### config.mk
export PLATFORM = asap7
export DESIGN_NAME = skullfet_selftest
export DESIGN_NICKNAME = d
export VERILOG_FILES = /design/src/rtl/skullfet_selftest_pkg.sv /design/src/rtl/skullfet_sync2.sv /design/src/rtl/skullfet_selftest.sv
export SDC_FILE = /design/constraint.sdc
export NUM_CORES = 1
export LEC_CHECK = 0
export ABC_AREA = 1
export BUFFER_PORTS_ARGS = -buffer_cell BUFx4_ASAP7_75t_R
export CAP_MARGIN = 30
export CELL_PAD_IN_SITES_DETAIL_PLACEMENT = 2
export CELL_PAD_IN_SITES_GLOBAL_PLACEMENT = 2
export CORE_AREA = 1 1 9 9.2
export CORNER = TC
export CTS_CLUSTER_DIAMETER = 40
export DETAILED_ROUTE_END_ITERATION = 8
export DIE_AREA = 0 0 10 10.2
export PLACE_DENSITY_LB_ADDON = 0.2
export SLEW_MARGIN = 30
export SYNTH_ARGS = -nofsm -noshare
export SYNTH_HDL_FRONTEND = slang
export SYNTH_SLANG_ARGS = --single-unit
### constraint.sdc
# times in ps, capacitances in fF
create_clock -name clk -period 295 [get_ports clk]
set_clock_uncertainty 15 [all_clocks]
set_input_delay 14.75 -clock clk [delete_from_list [all_inputs] [get_ports clk]]
set_output_delay 14.75 -clock clk [all_outputs]
set_load 0.5 [all_outputs]
### src/rtl/skullfet_selftest_pkg.sv
// Shared types and the stimulus/response table for the SkullFET cell self-test.
// Bit order: stim = {a, b, set, reset}, expected = {inv, nand, q, q_bar}.
package skullfet_selftest_pkg;

   typedef enum logic [2:0] {
      IDLE   = 3'd0,
      APPLY  = 3'd1,
      SETTLE = 3'd2,
      CHECK  = 3'd3,
      DONE   = 3'd4
   } state_t;

   localparam int NUM_VECTORS = 6;

   typedef struct packed {
      logic [3:0] stim;
      logic [3:0] expected;
   } vector_t;

   // Vectors 1, 3 and 5 leave set=reset=0 to prove the SR cell holds its state.
   localparam vector_t VECTORS [NUM_VECTORS] = '{
      '{4'b0010, 4'b1110},
      '{4'b0100, 4'b1110},
      '{4'b1001, 4'b0101},
      '{4'b1100, 4'b0001},
      '{4'b1110, 4'b0010},
      '{4'b0000, 4'b1110}
   };

endpackage

### src/rtl/skullfet_sync2.sv
// Two-flop synchronizer for asynchronous cell outputs; synchronous active-high reset.
module skullfet_sync2 #(
   parameter int WIDTH = 4
) (
   input  logic             clk,
   input  logic             rst,
   input  logic [WIDTH-1:0] d,
   output logic [WIDTH-1:0] q
);

   logic [WIDTH-1:0] meta;

   always_ff @(posedge clk) begin
      if (rst) begin
         meta <= '0;
         q    <= '0;
      end else begin
         meta <= d;
         q    <= meta;
      end
   end

endmodule

### src/rtl/skullfet_selftest.sv
// Sequenced stimulus/response checker for the SkullFET inverter, NAND and SR flip-flop.
// Each vector takes APPLY (1) + SETTLE (SETTLE_CYCLES) + CHECK (1) cycles.
module skullfet_selftest
   import skullfet_selftest_pkg::*;
#(
   parameter int SETTLE_CYCLES = 4
) (
   input  logic       clk,
   input  logic       rst,
   input  logic       start,
   output logic       dut_a,
   output logic       dut_b,
   output logic       dut_set,
   output logic       dut_reset,
   input  logic       inv_y,
   input  logic       nand_y,
   input  logic       ff_q,
   input  logic       ff_q_bar,
   output logic       busy,
   output logic       done,
   output logic       pass,
   output logic [5:0] fail_mask,
   output logic [2:0] vec_idx
);

   // start is a one-cycle request, accepted only in IDLE or DONE; while busy it is ignored.
   state_t     state;
   logic [3:0] settle_cnt;
   logic [3:0] resp_sync;
   vector_t    cur_vec;
   logic       mismatch;
   logic [5:0] mask_next;

   skullfet_sync2 #(.WIDTH(4)) u_sync (
      .clk (clk),
      .rst (rst),
      .d   ({inv_y, nand_y, ff_q, ff_q_bar}),
      .q   (resp_sync)
   );

   assign cur_vec  = VECTORS[vec_idx];
   assign mismatch = (resp_sync != cur_vec.expected);

   always_comb begin
      mask_next = fail_mask;
      if (mismatch) mask_next[vec_idx] = 1'b1;
   end

   always_ff @(posedge clk) begin
      if (rst) begin
         state      <= IDLE;
         settle_cnt <= '0;
         dut_a      <= 1'b0;
         dut_b      <= 1'b0;
         dut_set    <= 1'b0;
         dut_reset  <= 1'b0;
         busy       <= 1'b0;
         done       <= 1'b0;
         pass       <= 1'b0;
         fail_mask  <= '0;
         vec_idx    <= '0;
      end else begin
         case (state)
            IDLE, DONE: begin
               if (start) begin
                  state     <= APPLY;
                  vec_idx   <= '0;
                  fail_mask <= '0;
                  busy      <= 1'b1;
                  done      <= 1'b0;
                  pass      <= 1'b0;
               end
            end
            APPLY: begin
               {dut_a, dut_b, dut_set, dut_reset} <= cur_vec.stim;
               settle_cnt <= 4'(SETTLE_CYCLES - 1);
               state      <= SETTLE;
            end
            SETTLE: begin
               if (settle_cnt == 4'd0) state <= CHECK;
               else settle_cnt <= settle_cnt - 4'd1;
            end
            CHECK: begin
               fail_mask <= mask_next;
               if (vec_idx == 3'(NUM_VECTORS - 1)) begin
                  state <= DONE;
                  busy  <= 1'b0;
                  done  <= 1'b1;
                  pass  <= (mask_next == 6'd0);
               end else begin
                  vec_idx <= vec_idx + 3'd1;
                  state   <= APPLY;
               end
            end
            default: state <= IDLE;
         endcase
      end
   end

endmodule
; After elaboration in Yosys (flattened, before gate mapping)
; Memories as Yosys holds them, arrays and structs flattened.
; Index checks and enable logic that the tools add are counted.
[totals]
ff_bits = 31
latch_bits = 0
mem_bits_rw = 0
romBits = 64
in_bits = 7
out_inout_bits = 16
wordCells = 68
mem_count = 1
[classes]
add_sub_neg = 2
n_mul = 0
div = 0
order_cmp = 3
eq_ne = 11
n_shift = 0
muxes = 24
bitwise = 2
n_reduce_logical = 12
[memory_table]
columns = name, depth, word_bits, read_ports, rd_ports_with_merged_regs, write_ports, line_no
row1 = (name not given), 8, 8, 1, 0, 0, skullfet_selftest.sv:41  ; assign cur_vec = VECTORS[vec_idx];
[op_table]
columns = cell, n
row1 = 8-bit two-way mux, 2
row2 = 3-bit two-way mux, 5
row3 = 6-bit two-way mux, 2
row4 = 3-bit case mux with 4 select lines, 1
row5 = 6-bit case mux with 2 select lines, 1
row6 = "2-bit != test, second input constant", 5
row7 = 4-bit case mux with 2 select lines, 1
row8 = "3-bit by 2-bit equality test with 1-bit output, second input constant", 2
row9 = "3-bit equality test, second input constant", 2
row10 = 6-bit zero test, 1
row11 = 1-bit two-way mux, 6
row12 = 6-bit OR, 1
row13 = 1-bit case mux with 2 select lines, 3
row14 = 3-bit case mux with 2 select lines, 1
row15 = 2-bit AND reduction, 3
row16 = 3-bit AND reduction, 2
row17 = "4-bit >= comparator, second input constant", 1
row18 = 4-bit zero test, 1
row19 = "3-bit by 4-bit less-than comparator with 1-bit output, second input constant", 1
row20 = 4-bit two-way mux, 1
row21 = 4-bit != test, 1
row22 = 3-bit NOT with 4-bit output, 1
row23 = 2-bit nonzero test, 2
row24 = "4-bit by 1-bit subtractor with 4-bit output, second input constant", 1
row25 = other kinds (7), 7

; Depth between registers and ports, before layout
; Gate-level depths: netlist of the first run.
[depth]
word_depth = 9
ltp_mapped = 12

; Cells and area by module
; A second synthesis of the first run with hierarchy kept.
[hier_totals]
hier_cells = 190
hier_area_um2 = 23.634
[by_module_without_submodules]
columns = module, instances, cells_each, area_per_inst_um2, seq_area_each_um2
row1 = skullfet_selftest, 1, 165, 19.523, 6.707
row2 = skullfet_sync2, 1, 25, 4.112, 2.333

; Worst setup path after synthesis of the first run
; OpenSTA, ideal clock, no wires.
[synth_path]
path_kind = register -> register
from = register vec_idx[1]
to = register pass
t_arrival_ps = 258.7
required_time_ps = 272.1
slack_ps = 13.4
path_stages_with_launch = 10
period_less_slack_ps = 281.6
cell_sequence = DFFHQNx1 INVx6 NAND2x2 OAI21x1 XOR2x2 NOR2x2 OAI21x1 NOR3x1 NAND2x1 AOI21x1
[synth_between]
elab_chain_len = 9
word_cells_on_any_way = 18
[synth_lines]
columns = element, line_no
row1 = start: declaration, skullfet_selftest.sv:23  ; output logic [2:0] vec_idx
row2 = start signal: assignment, skullfet_selftest.sv:91  ; vec_idx <= vec_idx + 3'd1;
row3 = "3-bit NOT with 4-bit output (implied by the code), or another cell as far along", skullfet_selftest.sv:41
row4 = memory 8 x 8 bit or 1-bit logical AND (tied branches), --
row5 = 8-bit two-way mux (implied by the code) or 1-bit two-way mux (tied branches), "skullfet_selftest.sv:41, skullfet_selftest.sv:46"
row6 = 8-bit two-way mux (implied by the code) or 1-bit demux with 3-bit select (tied branches), "skullfet_selftest.sv:41, skullfet_selftest.sv:46"
row7 = 4-bit != test or 6-bit OR (tied branches), --
row8 = 6-bit two-way mux, skullfet_selftest.sv:46  ; if (mismatch) mask_next[vec_idx] = 1'b1;
row9 = 6-bit zero test, skullfet_selftest.sv:89  ; pass <= (mask_next == 6'd0);
row10 = 1-bit two-way mux, skullfet_selftest.sv:85  ; if (vec_idx == 3'(NUM_VECTORS - 1)) begin
row11 = 1-bit case mux with 2 select lines, skullfet_selftest.sv:63  ; case (state)
row12 = end signal: assignment, skullfet_selftest.sv:89
row13 = end: declaration, skullfet_selftest.sv:21  ; output logic pass,
; Parallel ways exist; a longest one is shown, timed or not. The select of a mux whose other input is x is not followed.
; A chain may end at the register's enable or synchronous reset.

; Worst setup path in the final report of the first run
; Same ends and word-level chain as after synthesis.

==> results by group, run 1 <==
Status
  – Status: finished clean

Setup path
  – CP bufs+invs: 1
  – Reg2Reg Launch Point: vec_idx[1]$_SDFFE_PP0P_
  – Crit path DAT: about 320 ps
  – CP startpoint: vec_idx[1]$_SDFFE_PP0P_
  – Max incr delay on CP: approximately 78 ps
  – Crit end category: register
  – Slowest cell on crit path: DFFHQNx2
  – Crit path launch type: register
  – Critical path endpoint: pass$_SDFFE_PP0P_
  – Reg2Reg Setup Slack: ~6.6 ps
  – CP cell instances: INVx6, NAND2x2, OAI21x1, XOR2x2, NOR2x2, OAI21x1, NOR3x1, NAND2x1, AOI21x1
  – Critical path class: reg2reg
  – Reg2reg end: pass$_SDFFE_PP0P_
  – Worst-case reg-to-reg path depth: 9
  – Most used cell, CP: OAI21x1
  – Worst EP required: 327 ps
  – CP Depth: 9
  – CP max FO: 6
  – CP top delay family: simple AND/OR/NAND/NOR gates

Logic synthesis
  – Synth top area share: 39.5%
  – Top FF cell, synth: DFFHQNx1
  – Synthesized flop and latch total: 31
  – FFs w/ async S/R, synth: 0%
  – Register area share after synthesis: 39.5%
  – Synth area leaders: DFFHQNx1 40%, NOR2x1 7.6%, NAND2x1 6.9%, OAI21x1 6.1%, INVx1 5.7%
  – Ys Warns: 1
  – Syn Area/Cell: between 0.1 and 0.15 µm²
  – Cells after synthesis: between 150 and 200
  – Commonest cells post-synth: 31 x DFFHQNx1, 30 x INVx1, 20 x NOR2x1, 18 x NAND2x1, 13 x AND3x1
  – Most instantiated library cell after synthesis: DFFHQNx1
  – Synthesized Nets: approximately 190
  – Yosys cell types: 28
  – Yosys top cell by area: DFFHQNx1
  – Cell Area, Synth: 22.9 µm²

Power and ir drop
  – Peak VDD IR: ~0.0022 V
  – Sequential Power Share: 45.8%
  – Sw power: roughly 100 µW
  – Power Total: 334 µW
  – Cell-internal power: around 230 µW
  – Combinational power share: a little under a third
  – Leak Pwr: just under 0.03 µW
  – Clock power share: approximately 23%
  – Power Density: roughly 11,000 nW/µm²
  – Switching share of power: 31.3%

Clock network
  – Clock Tree Root: BUFx2
  – Worst skew pair latency: around 51 ps
  – Clock slew at reported path FFs: around 30 ps
  – Clk buf depth: 2
  – H-tree depth: 2
  – TritonCTS clock tree: built
  – CTS Sinks: 31
  – CTS Buf Count: 5

Placed design
  – GPL Wtd Cong: around 0.53
  – Placed insts: about 270
  – Post-DP HPWL: approximately 370 µm
  – PortBufs: 22

STA
  – Relative slew slack: between 60% and 70%
  – Crit share post-route: around 98%
  – Final setup fails: 0
  – Least-Margin Pin Slew: approximately 120 ps
  – Final Hold Fails: 0
  – Achievable Freq: 3470 MHz
  – RSZ-0062 raised after global routing: yes
  – Hold_ws: 4.94 ps
  – Max-slew violation count: 0
  – Fin crit period: between 200 and 300 ps

Floorplanning
  – Total die area: 102 µm²
  – Die H: roughly 10 µm
  – Ports: 23
  – Initial Utilization: a little over a third
  – Rows: 30
  – DIE WIDTH: around 10 µm
  – Total core area: ~64 µm²

Route
  – DRT Pass-1 Iters: 2
  – DR vias/cell: 5.57
  – DR vias: 1,649
  – Iteration-0 DRC Markers: 7
  – Routed Wire Length: a little under 500 µm
  – DRC violations left: 0
  – WL/cell: roughly 1.6 µm
  – Antenna viol nets, final: 0

Layout
  – Area of the multi-input gates: approximately 12 µm²
  – Diodes inserted: 0
  – FILL cells: between 400 and 500
  – Area growth from synthesis to layout: 28.4%
  – Post-route insts no fill: 296
  – Seq. cell area: ~9.1 µm²
  – Ratio of cells with drive above 1 in the final layout: 35.6%
  – NumNets Final: roughly 240

Min path
  – Worst min-delay path category: in2reg

GRT
  – First-pass GRT wire length: just under 800 µm
  – GRT Residual Overflow: 0
  – Vias in the first global route: between 1,500 and 2,000
  – Global Route Usage Sum: under 10%
  – Largest net degree at the start of global routing: 19

Run
  – Max Cap Viol: 0
==> repair_timing <==
item,4_1_cts,5_1_grt
hold buffers,11,0
setup buffers,0,5
endpoints found under the hold margin,18,0
pin swaps,0,2
resized for setup,2,1
setup endpoints to repair,1,1
==> worst min-delay path, delay by kind of cell <==
family                 cells  cell delay [ps]
AO/OA/AOI/OAI              2               35
buffers and inverters      2               37
==> flip-flops by register name, summed over array words and instances (netlist names) <==
signal and flops:
fail_mask 6, settle_cnt 4, u_sync.meta 4, u_sync.q 4, state 3, vec_idx 3, busy 1, done 1
dut_a 1, dut_b 1, dut_reset 1, dut_set 1, pass 1
==> cells by family (layout without fill, tap and decap cells) <==
| kind of cell | Yosys count | in the layout | synth area share (%) |
|---|---|---|---|
| and+or+nand+nor | 73 | 73 | 30.0 |
| buffers and inverters | 37 | 89 | 8.60 |
| DFF | 31 | 31 | 39.5 |
| xor gates and xnor gates | 2 | 2 | 1.47 |
| AOI/OAI and AO/OA | 41 | 41 | 20.5 |
==> metrics by stage <==
stage / cell area (µm²) / setup TNS, ps / util (%) / setup WS [ps]
6_report: 29.4 / 0 / 45.7 / 6.57
5_1_grt: 29.4 / -5.21 / 45.7 / -5.21
4_1_cts: 28.9 / 0 / 44.9 / 0.775
3_5_place_dp: 27.4 / 0 / 42.6 / 0.334
3_3_place_gp: 27.4 / 0 / 42.6 / 5.61
2_1_floorplan: 22.9 / 0 / - / 13.4
==> routing by layer <==
metal	GRT usage, %	wire length (µm)	vias up
M6	0	0	0
M5	1.93	17	0
M2	13.1	198	891
M3	13.3	251	48
M7	0	0	-
M1	-	-	687
M4	2.08	17	23
==> cell type report <==
cell class,count,area share [%]
Tap cell,60,5.96
Clock buffer,8,2.28
Sequential cell,31,30.9
Inverter,33,5.41
Multi-Input combinational cell,116,40.6
Timing Repair Buffer,48,14.8
==> placed cells by master (no fill, tap or decap), drive strengths merged, types with 4 or more instances in the layout <==
cell type,instances
BUF,56
OR3,5
NAND2,20
NOR2,21
OAI21,12
DFFHQN,31
AND2,9
AO21,9
OA211,4
OA21,4
AND3,13
AOI21,8
INV,33
==> power groups by stage <==
stage	Clock (µW)	Sequential (µW)	Combinational, µW
2_1_floorplan	0	157	76.2
3_3_place_gp	0	158	102
3_5_place_dp	0	159	104
4_1_cts	76.3	153	107
5_1_grt	81.0	154	112
6_report	75.2	153	106
==> worst min path at each step <==
stage                  start                         to  slack [ps]  cells past startpoint
floorplan                rst  fail_mask[0]$_SDFFE_PP0P_          -5                      1
global placement       inv_y  u_sync.meta[3]$_SDFF_PP0_          31                      2
detailed placement     inv_y  u_sync.meta[3]$_SDFF_PP0_          32                      2
CTS                 ff_q_bar  u_sync.meta[0]$_SDFF_PP0_           5                      4
global route            ff_q  u_sync.meta[1]$_SDFF_PP0_           3                      4
finish                 start  fail_mask[0]$_SDFFE_PP0P_           5                      4
(Power assumes the default switching activity.)
==> run 2: changes to the inputs <==
Settings changed: CORE_AREA 1 1 9 9.2 to 1 1 9.7 12, DIE_AREA 0 0 10 10.2 to 0 0 10.7 13.
==> run 2 against run 1 <==
Final cell count up 6.4%. Die area grew 36%. Count of clock-buffer cells in the layout is the same. Global-route usage decreased by 1.5 points. First-iteration DRC count grew to 6.0 times the previous value. Hold slack worse by 1.5 ps. Worst setup slack worse by 0.43 ps. Wire length increased by 4.1%. Clock power increased by 110%. Register-to-register slack about the same. Largest power group is now the clock network.
==> results by group, run 2 (synthesis results as in run 1) <==
Route
  – DR vias: 1,633 (was 1,649)
  – DR vias/cell: 5.18 (was 5.57)
  – M3 routed WL: 265 µm (was 251 µm)
  – Routed Wire Length: 504 µm (was 484 µm)
  – Antenna viol nets, final: 0 (unchanged)
  – DR top layer: M5 (unchanged)
  – WL M4: 16 µm (was 17 µm)
  – WL/cell: 1.60 µm (was 1.64 µm)
  – Iteration-0 DRC Markers: 42 (was 7)
  – DRT Pass-1 Iters: 2 (unchanged)
  – DRC violations left: 0 (unchanged)
  – M2 WL: 203 µm (was 198 µm)

Layout
  – Diodes inserted: 0 (unchanged)
  – Max reg flops: 6 (unchanged)
  – Area growth from synthesis to layout: 34.3% (was 28.4%)
  – Biggest register: fail_mask (unchanged)
  – Ratio of cells with drive above 1 in the final layout: 34.9% (was 35.6%)
  – Most common cell after layout, fill and taps aside: INVx1 (unchanged)
  – NumNets Final: 241 (was 242)
  – Commonest non-fill, non-tap cells in the layout: 30 x INVx1, 29 x DFFHQNx1, 27 x BUFx4 (was 30 x INVx1, 29 x DFFHQNx1, 22 x BUFx4)

Run
  – Max Cap Viol: 0 (unchanged)

STA
  – Hold_ws: 3.46 ps (was 4.94 ps)
  – Relative slew slack: 60.7% (was 62.2%)
  – Least-Margin Pin Slew: 126 ps (was 121 ps)
  – Crit share post-route: 97.9% (was 97.8%)
  – Final Hold Fails: 0 (unchanged)
  – Final setup fails: 0 (unchanged)
  – Max-slew violation count: 0 (unchanged)
  – RSZ-0062 raised after global routing: yes (unchanged)
  – Achievable Freq: 3460 MHz (was 3470 MHz)
  – Fin crit period: 289 ps (was 288 ps)

Clock network
  – Clk buf depth: 2 (unchanged)
  – CTS Buf Count: 5 (unchanged)
  – Clock slew at reported path FFs: 22 ps (was 31 ps)
  – Clock Tree Root: BUFx4 (was BUFx2)
  – H-tree depth: 2 (unchanged)
  – TritonCTS clock tree: built (unchanged)
  – CTS Sinks: 31 (unchanged)
  – Worst skew pair latency: 55 ps (was 51 ps)

Status
  – Status: finished clean (unchanged)

Setup path
  – Crit path launch type: register (unchanged)
  – CP max FO: 7 (was 6)
  – Crit end category: register (unchanged)
  – Crit path DAT: 323 ps (was 320 ps)
  – Critical path class: reg2reg (unchanged)
  – Worst EP required: 329 ps (was 327 ps)

Floorplanning
  – Rows: 40 (was 30)
  – Total core area: 93.3 µm² (was 64.3 µm²)
  – Die H: 13 µm (was 10.2 µm)
  – Total die area: 139 µm² (was 102 µm²)
  – Ports: 23 (unchanged)
  – Initial Utilization: 24.5% (was 35.6%)
  – DIE WIDTH: 10.7 µm (was 10 µm)

Placed design
  – PortBufs: 22 (unchanged)
  – Post-DP HPWL: 388 µm (was 372 µm)
  – GPL Wtd Cong: 0.545 (was 0.534)

Power and ir drop
  – Power Density: 13,600 nW/µm² (was 11,400 nW/µm²)
  – Peak VDD IR: 0.00280 V (was 0.00222 V)
  – Leak Pwr: 0.0304 µW (was 0.0290 µW)
  – Power Total: 418 µW (was 334 µW)

Min path
  – Worst min-delay path category: in2reg (unchanged)

GRT
  – Global Route Usage Sum: 4.83% (was 6.29%)
  – First-pass GRT wire length: 827 µm (was 796 µm)
  – GRT Residual Overflow: 0 (unchanged)
  – Largest net degree at the start of global routing: 19 (unchanged)
  – Vias in the first global route: 1,800 (was 1,742)
## run 2: through the flow
step	utilization (%)	TNS [ps]	area, µm²	setup WS, ps	instances
global placement	30.1	-1.17	28.1	-1.17	294
CTS	32.7	0	30.5	0.877	313
floorplan	-	0	22.9	13.4	184
detailed placement	30.1	0	28.1	0.997	294
finish	32.9	0	30.7	6.14	315
global route	32.9	-7.14	30.7	-7.14	315
## run 2: layer usage
layer | track usage [%] | up-vias
M7 | 0 | -
M6 | 0 | 0
M5 | 1.76 | 0
M4 | 1.51 | 19
M3 | 11.0 | 31
M2 | 9.06 | 898
M1 | - | 685
## run 2: final cells by class
type / count / area (µm²)
tap: 80 / 2.33
inverter: 33 / 1.59
fill: 565 / 62.6
multi-input combinational: 116 / 11.9
sequential: 31 / 9.07
timing repair buffer: 47 / 4.27
clock buffer: 8 / 1.59
## run 2: power by group
part | leakage (µW) | internal (µW) | switching (µW)
clock | 0.00234 | 112 | 48.6
combinational | 0.0211 | 50.8 | 53.5
sequential | 0.00700 | 145 | 8.06
total | 0.0304 | 308 | 110
## run 2: timing repair
action,in CTS,in global routing
pin swaps,0,1
setup buffers,0,2
resized for setup,2,0
hold buffers,11,0
hold endpoints to repair,18,0
endpoints found under the setup margin,1,1
## run 2: worst paths after layout
path                               end  depth (start not counted)                      start  slack (ps)
max reg2reg          pass$_SDFFE_PP0P_                          8    vec_idx[2]$_SDFFE_PP0P_           6
max                  pass$_SDFFE_PP0P_                          8    vec_idx[2]$_SDFFE_PP0P_           6
min          u_sync.meta[1]$_SDFF_PP0_                          4                       ff_q           3
min reg2reg     u_sync.q[3]$_SDFF_PP0_                          1  u_sync.meta[3]$_SDFF_PP0_          34
## run 2: critical path: stages (launching register included)
cell,delay (ps)
DFFHQNx2,79
NAND2x2,33
OAI21x1,24
XOR2x2,44
NOR2x2,17
OAI21x1,20
NOR3x1,21
NAND2x1,18
AOI21x1,10
==> run 3: changes to the inputs <==
Settings changed: CORE_AREA 1 1 9.7 12 to 1 1 9.8 12.2, DIE_AREA 0 0 10.7 13 to 0 0 10.8 13.2, SETUP_SLACK_MARGIN set to 2.0, SYNTH_HIERARCHICAL set to 1, SYNTH_MINIMUM_KEEP_SIZE set to 0.
==> run 3 against run 2 <==
First-iteration DRC count down 57%. Power fell by 18%. Wire length fell by 3.2%. Sequential power is essentially flat.
==> results by group, run 3 <==
Status
  – Status: finished clean (unchanged)

Setup path
  – Reg2reg end: pass$_SDFFE_PP0P_ (unchanged)
  – Critical path endpoint: pass$_SDFFE_PP0P_ (unchanged)
  – Reg2Reg Launch Point: vec_idx[2]$_SDFFE_PP0P_ (unchanged)
  – CP startpoint: vec_idx[2]$_SDFFE_PP0P_ (unchanged)
  – Crit path DAT: 308 ps (was 323 ps)
  – Reg2Reg Setup Slack: 12 ps (was 6 ps)
  – Crit end category: register (unchanged)
  – Slowest cell on crit path: DFFHQNx1 (was DFFHQNx2)
  – CP max FO: 3 (was 7)
  – CP cell instances: INVx3, NAND2x2, OAI21x1, XOR2x2, NAND2x2, AOI21x1, NAND2x1, NOR2x1, NAND2x1, AOI21x1 (was NAND2x2, OAI21x1, XOR2x2, NOR2x2, OAI21x1, NOR3x1, NAND2x1, AOI21x1)
  – Max incr delay on CP: 73 ps (was 79 ps)
  – Worst-case reg-to-reg path depth: 10 (was 8)
  – Critical path class: reg2reg (unchanged)
  – Crit path launch type: register (unchanged)
  – Worst EP required: 320 ps (was 329 ps)

GRT
  – First-pass GRT wire length: 801 µm (was 827 µm)
  – Largest net degree at the start of global routing: 17 (was 19)
  – Global Route Usage Sum: 4.52% (was 4.83%)
  – GRT Residual Overflow: 0 (unchanged)
  – Vias in the first global route: 1,760 (was 1,800)

Route
  – WL M4: 17 µm (was 16 µm)
  – M3 routed WL: 270 µm (was 265 µm)
  – DRC violations left: 0 (unchanged)
  – DR vias/cell: 4.94 (was 5.18)
  – WL/cell: 1.53 µm (was 1.60 µm)
  – DRT Pass-1 Iters: 3 (was 2)
  – DR vias: 1,575 (was 1,633)
  – Iteration-0 DRC Markers: 18 (was 42)
  – Routed Wire Length: 488 µm (was 504 µm)
  – M2 WL: 186 µm (was 203 µm)
  – Antenna viol nets, final: 0 (unchanged)
  – DR top layer: M5 (unchanged)

Layout
  – FILL cells: 571 (was 565)
  – Most common cell after layout, fill and taps aside: INVx1 (unchanged)
  – Diodes inserted: 0 (unchanged)
  – NumNets Final: 243 (was 241)
  – Commonest non-fill, non-tap cells in the layout: 37 x INVx1, 30 x DFFHQNx1, 27 x BUFx4 (was 30 x INVx1, 29 x DFFHQNx1, 27 x BUFx4)
  – Biggest register: fail_mask (unchanged)
  – Area growth from synthesis to layout: 28.1% (was 34.3%)
  – Ratio of cells with drive above 1 in the final layout: 36.3% (was 34.9%)
  – Max reg flops: 6 (unchanged)
  – Post-route insts no fill: 319 (was 315)

STA
  – Least-Margin Pin Slew: 114 ps (was 126 ps)
  – RSZ-0062 raised after global routing: yes (unchanged)
  – Setup_tns: 0 ps (unchanged)
  – Achievable Freq: 3530 MHz (was 3460 MHz)
  – Final setup fails: 0 (unchanged)
  – Fin crit period: 283 ps (was 289 ps)
  – Crit share post-route: 96.0% (was 97.9%)
  – Worst Setup Slack, final: 11.9 ps (was 6.14 ps)
  – Max-slew violation count: 0 (unchanged)
  – Hold_ws: 4.33 ps (was 3.46 ps)
  – Final Hold Fails: 0 (unchanged)
  – Relative slew slack: 64.5% (was 60.7%)

Floorplanning
  – Total die area: 143 µm² (was 139 µm²)
  – Ports: 23 (unchanged)
  – Total core area: 96.8 µm² (was 93.3 µm²)
  – Die H: 13.2 µm (was 13 µm)
  – DIE WIDTH: 10.8 µm (was 10.7 µm)
  – Initial Utilization: 24.4% (was 24.5%)
  – Rows: 41 (was 40)

Logic synthesis
  – Synthesized Nets: 197 (was 191)
  – Commonest cells post-synth: 37 x INVx1, 31 x DFFHQNx1, 16 x NAND2x1, 15 x NOR2x1 (was 31 x DFFHQNx1, 30 x INVx1, 20 x NOR2x1, 18 x NAND2x1, 13 x AND3x1)
  – Cell Area, Synth: 23.6 µm² (was 22.9 µm²)
  – Syn Area/Cell: 0.124 µm² (about the same)
  – Most instantiated library cell after synthesis: INVx1 (was DFFHQNx1)
  – Synth top area share: 38.2% (was 39.5%)
  – Yosys top cell by area: DFFHQNx1 (unchanged)
  – Ys Warns: 33 (was 1)
  – FFs w/ async S/R, synth: 0% (unchanged)
  – Synthesized flop and latch total: 31 (unchanged)
  – Top FF cell, synth: DFFHQNx1 (unchanged)
  – Yosys cell types: 26 (was 28)
  – Register area share after synthesis: 38.2% (was 39.5%)
  – Cells after synthesis: 190 (was 184)
  – Synth area leaders: DFFHQNx1 38%, INVx1 6.8%, NAND2x1 5.9%, NOR2x1 5.6%, NOR2x2 5.6% (was DFFHQNx1 40%, NOR2x1 7.6%, NAND2x1 6.9%, OAI21x1 6.1%, INVx1 5.7%)

Power and ir drop
  – Peak VDD IR: 0.00219 V (was 0.00280 V)
  – Power Density: 11,400 nW/µm² (was 13,600 nW/µm²)
  – Leak Pwr: 0.0288 µW (was 0.0304 µW)
  – Power Total: 344 µW (was 418 µW)

Placed design
  – GPL Wtd Cong: 0.541 (was 0.545)
  – PortBufs: 22 (unchanged)
  – Post-DP HPWL: 400 µm (was 388 µm)
  – Placed insts: 300 (was 294)
  – DP Worst Slack: 4.81 ps (was 0.997 ps)

Clock network
  – Clock Tree Root: BUFx4 (unchanged)
  – CTS Sinks: 31 (unchanged)
  – H-tree depth: 2 (unchanged)
  – CTS Buf Count: 5 (unchanged)
  – Clock slew at reported path FFs: 20 ps (was 22 ps)
  – Worst skew pair latency: 54 ps (was 55 ps)
  – Clk buf depth: 2 (unchanged)
  – TritonCTS clock tree: built (unchanged)

Run
  – Max Cap Viol: 0 (unchanged)

Min path
  – Worst min-delay path category: in2reg (unchanged)
[run 3: cell count changes in the layout (fill, tap and decap cells not counted), moves of 2 or more]
cell / delta
NOR2x2: +8
AND2x2: -3
AOI21x1: -2
NAND2x1: -2
BUFx24: -2
BUFx4f: +2
OAI21x1: -4
INVx1: +7
NOR2x1: -5
AO21x1: +3
[run 3: what timing repair did]
action	4_1_cts	5_1_grt
endpoints found under the setup margin	0	1
hold endpoints to repair	6	0
setup buffers	0	2
resized for setup	0	1
hold buffers	9	0
[run 3: area by class of cell]
| cell class | instances | area (µm²) | area share (%) |
|---|---|---|---|
| clock buffer | 8 | 0.816 | 2.70 |
| inverter | 40 | 1.87 | 6.17 |
| multi-input combinational | 114 | 12.1 | 40.0 |
| sequential | 31 | 9.05 | 29.9 |
| tap | 82 | 2.39 | 7.90 |
| timing repair buffer | 44 | 4.04 | 13.3 |
[run 3: cell families after synthesis]
logic type	after synthesis	share of synthesized area (%)
buf+inv	45	10.5
flops	31	38.2
simple gates	71	30.5
xor+xnor	2	1.42
compound gates	41	19.3
[run 3: worst min path at each step]
stage	depth (start not counted)	end	start	slack (ps)
floorplan	2	u_sync/meta[0]$_SDFF_PP0_	ff_q_bar	5
global placement	3	u_sync/meta[0]$_SDFF_PP0_	ff_q_bar	31
detailed placement	3	u_sync/meta[2]$_SDFF_PP0_	nand_y	31
CTS	5	u_sync/meta[0]$_SDFF_PP0_	ff_q_bar	4
global route	5	u_sync/meta[2]$_SDFF_PP0_	nand_y	4
finish	4	fail_mask[0]$_SDFFE_PP0P_	start	4
[run 3: power by group]
part           total [µW]  internal, µW  switching, µW
Combinational         103          51.2           52.1
Clock                88.3          46.2           42.1
Sequential            152           145           7.30
Total                 344           242            101
[run 3: worst max-delay path, delay by kind of cell (launching register included)]
| family | cells | cell delay (ps) |
|---|---|---|
| AOI/OAI and AO/OA | 3 | 53 |
| xor gates and xnor gates | 1 | 42 |
| buffers and inverters | 1 | 18 |
| DFF | 1 | 73 |
| and+or+nand+nor | 5 | 67 |
[run 3: per-stage QoR]
stage	area, µm²	utilization [%]
CTS	30.1	31.1
global route	30.3	31.3
global placement	28.6	29.5
finish	30.3	31.3
detailed placement	28.6	29.5
floorplan	23.6	-
[run 3: metal layers]
layer  global-route usage, %  vias to the layer above
M5                      1.43                        0
M7                         0                        -
M4                      1.49                       18
M3                      10.2                       36
M6                         0                        0
M1                         -                      686
M2                      8.61                      835
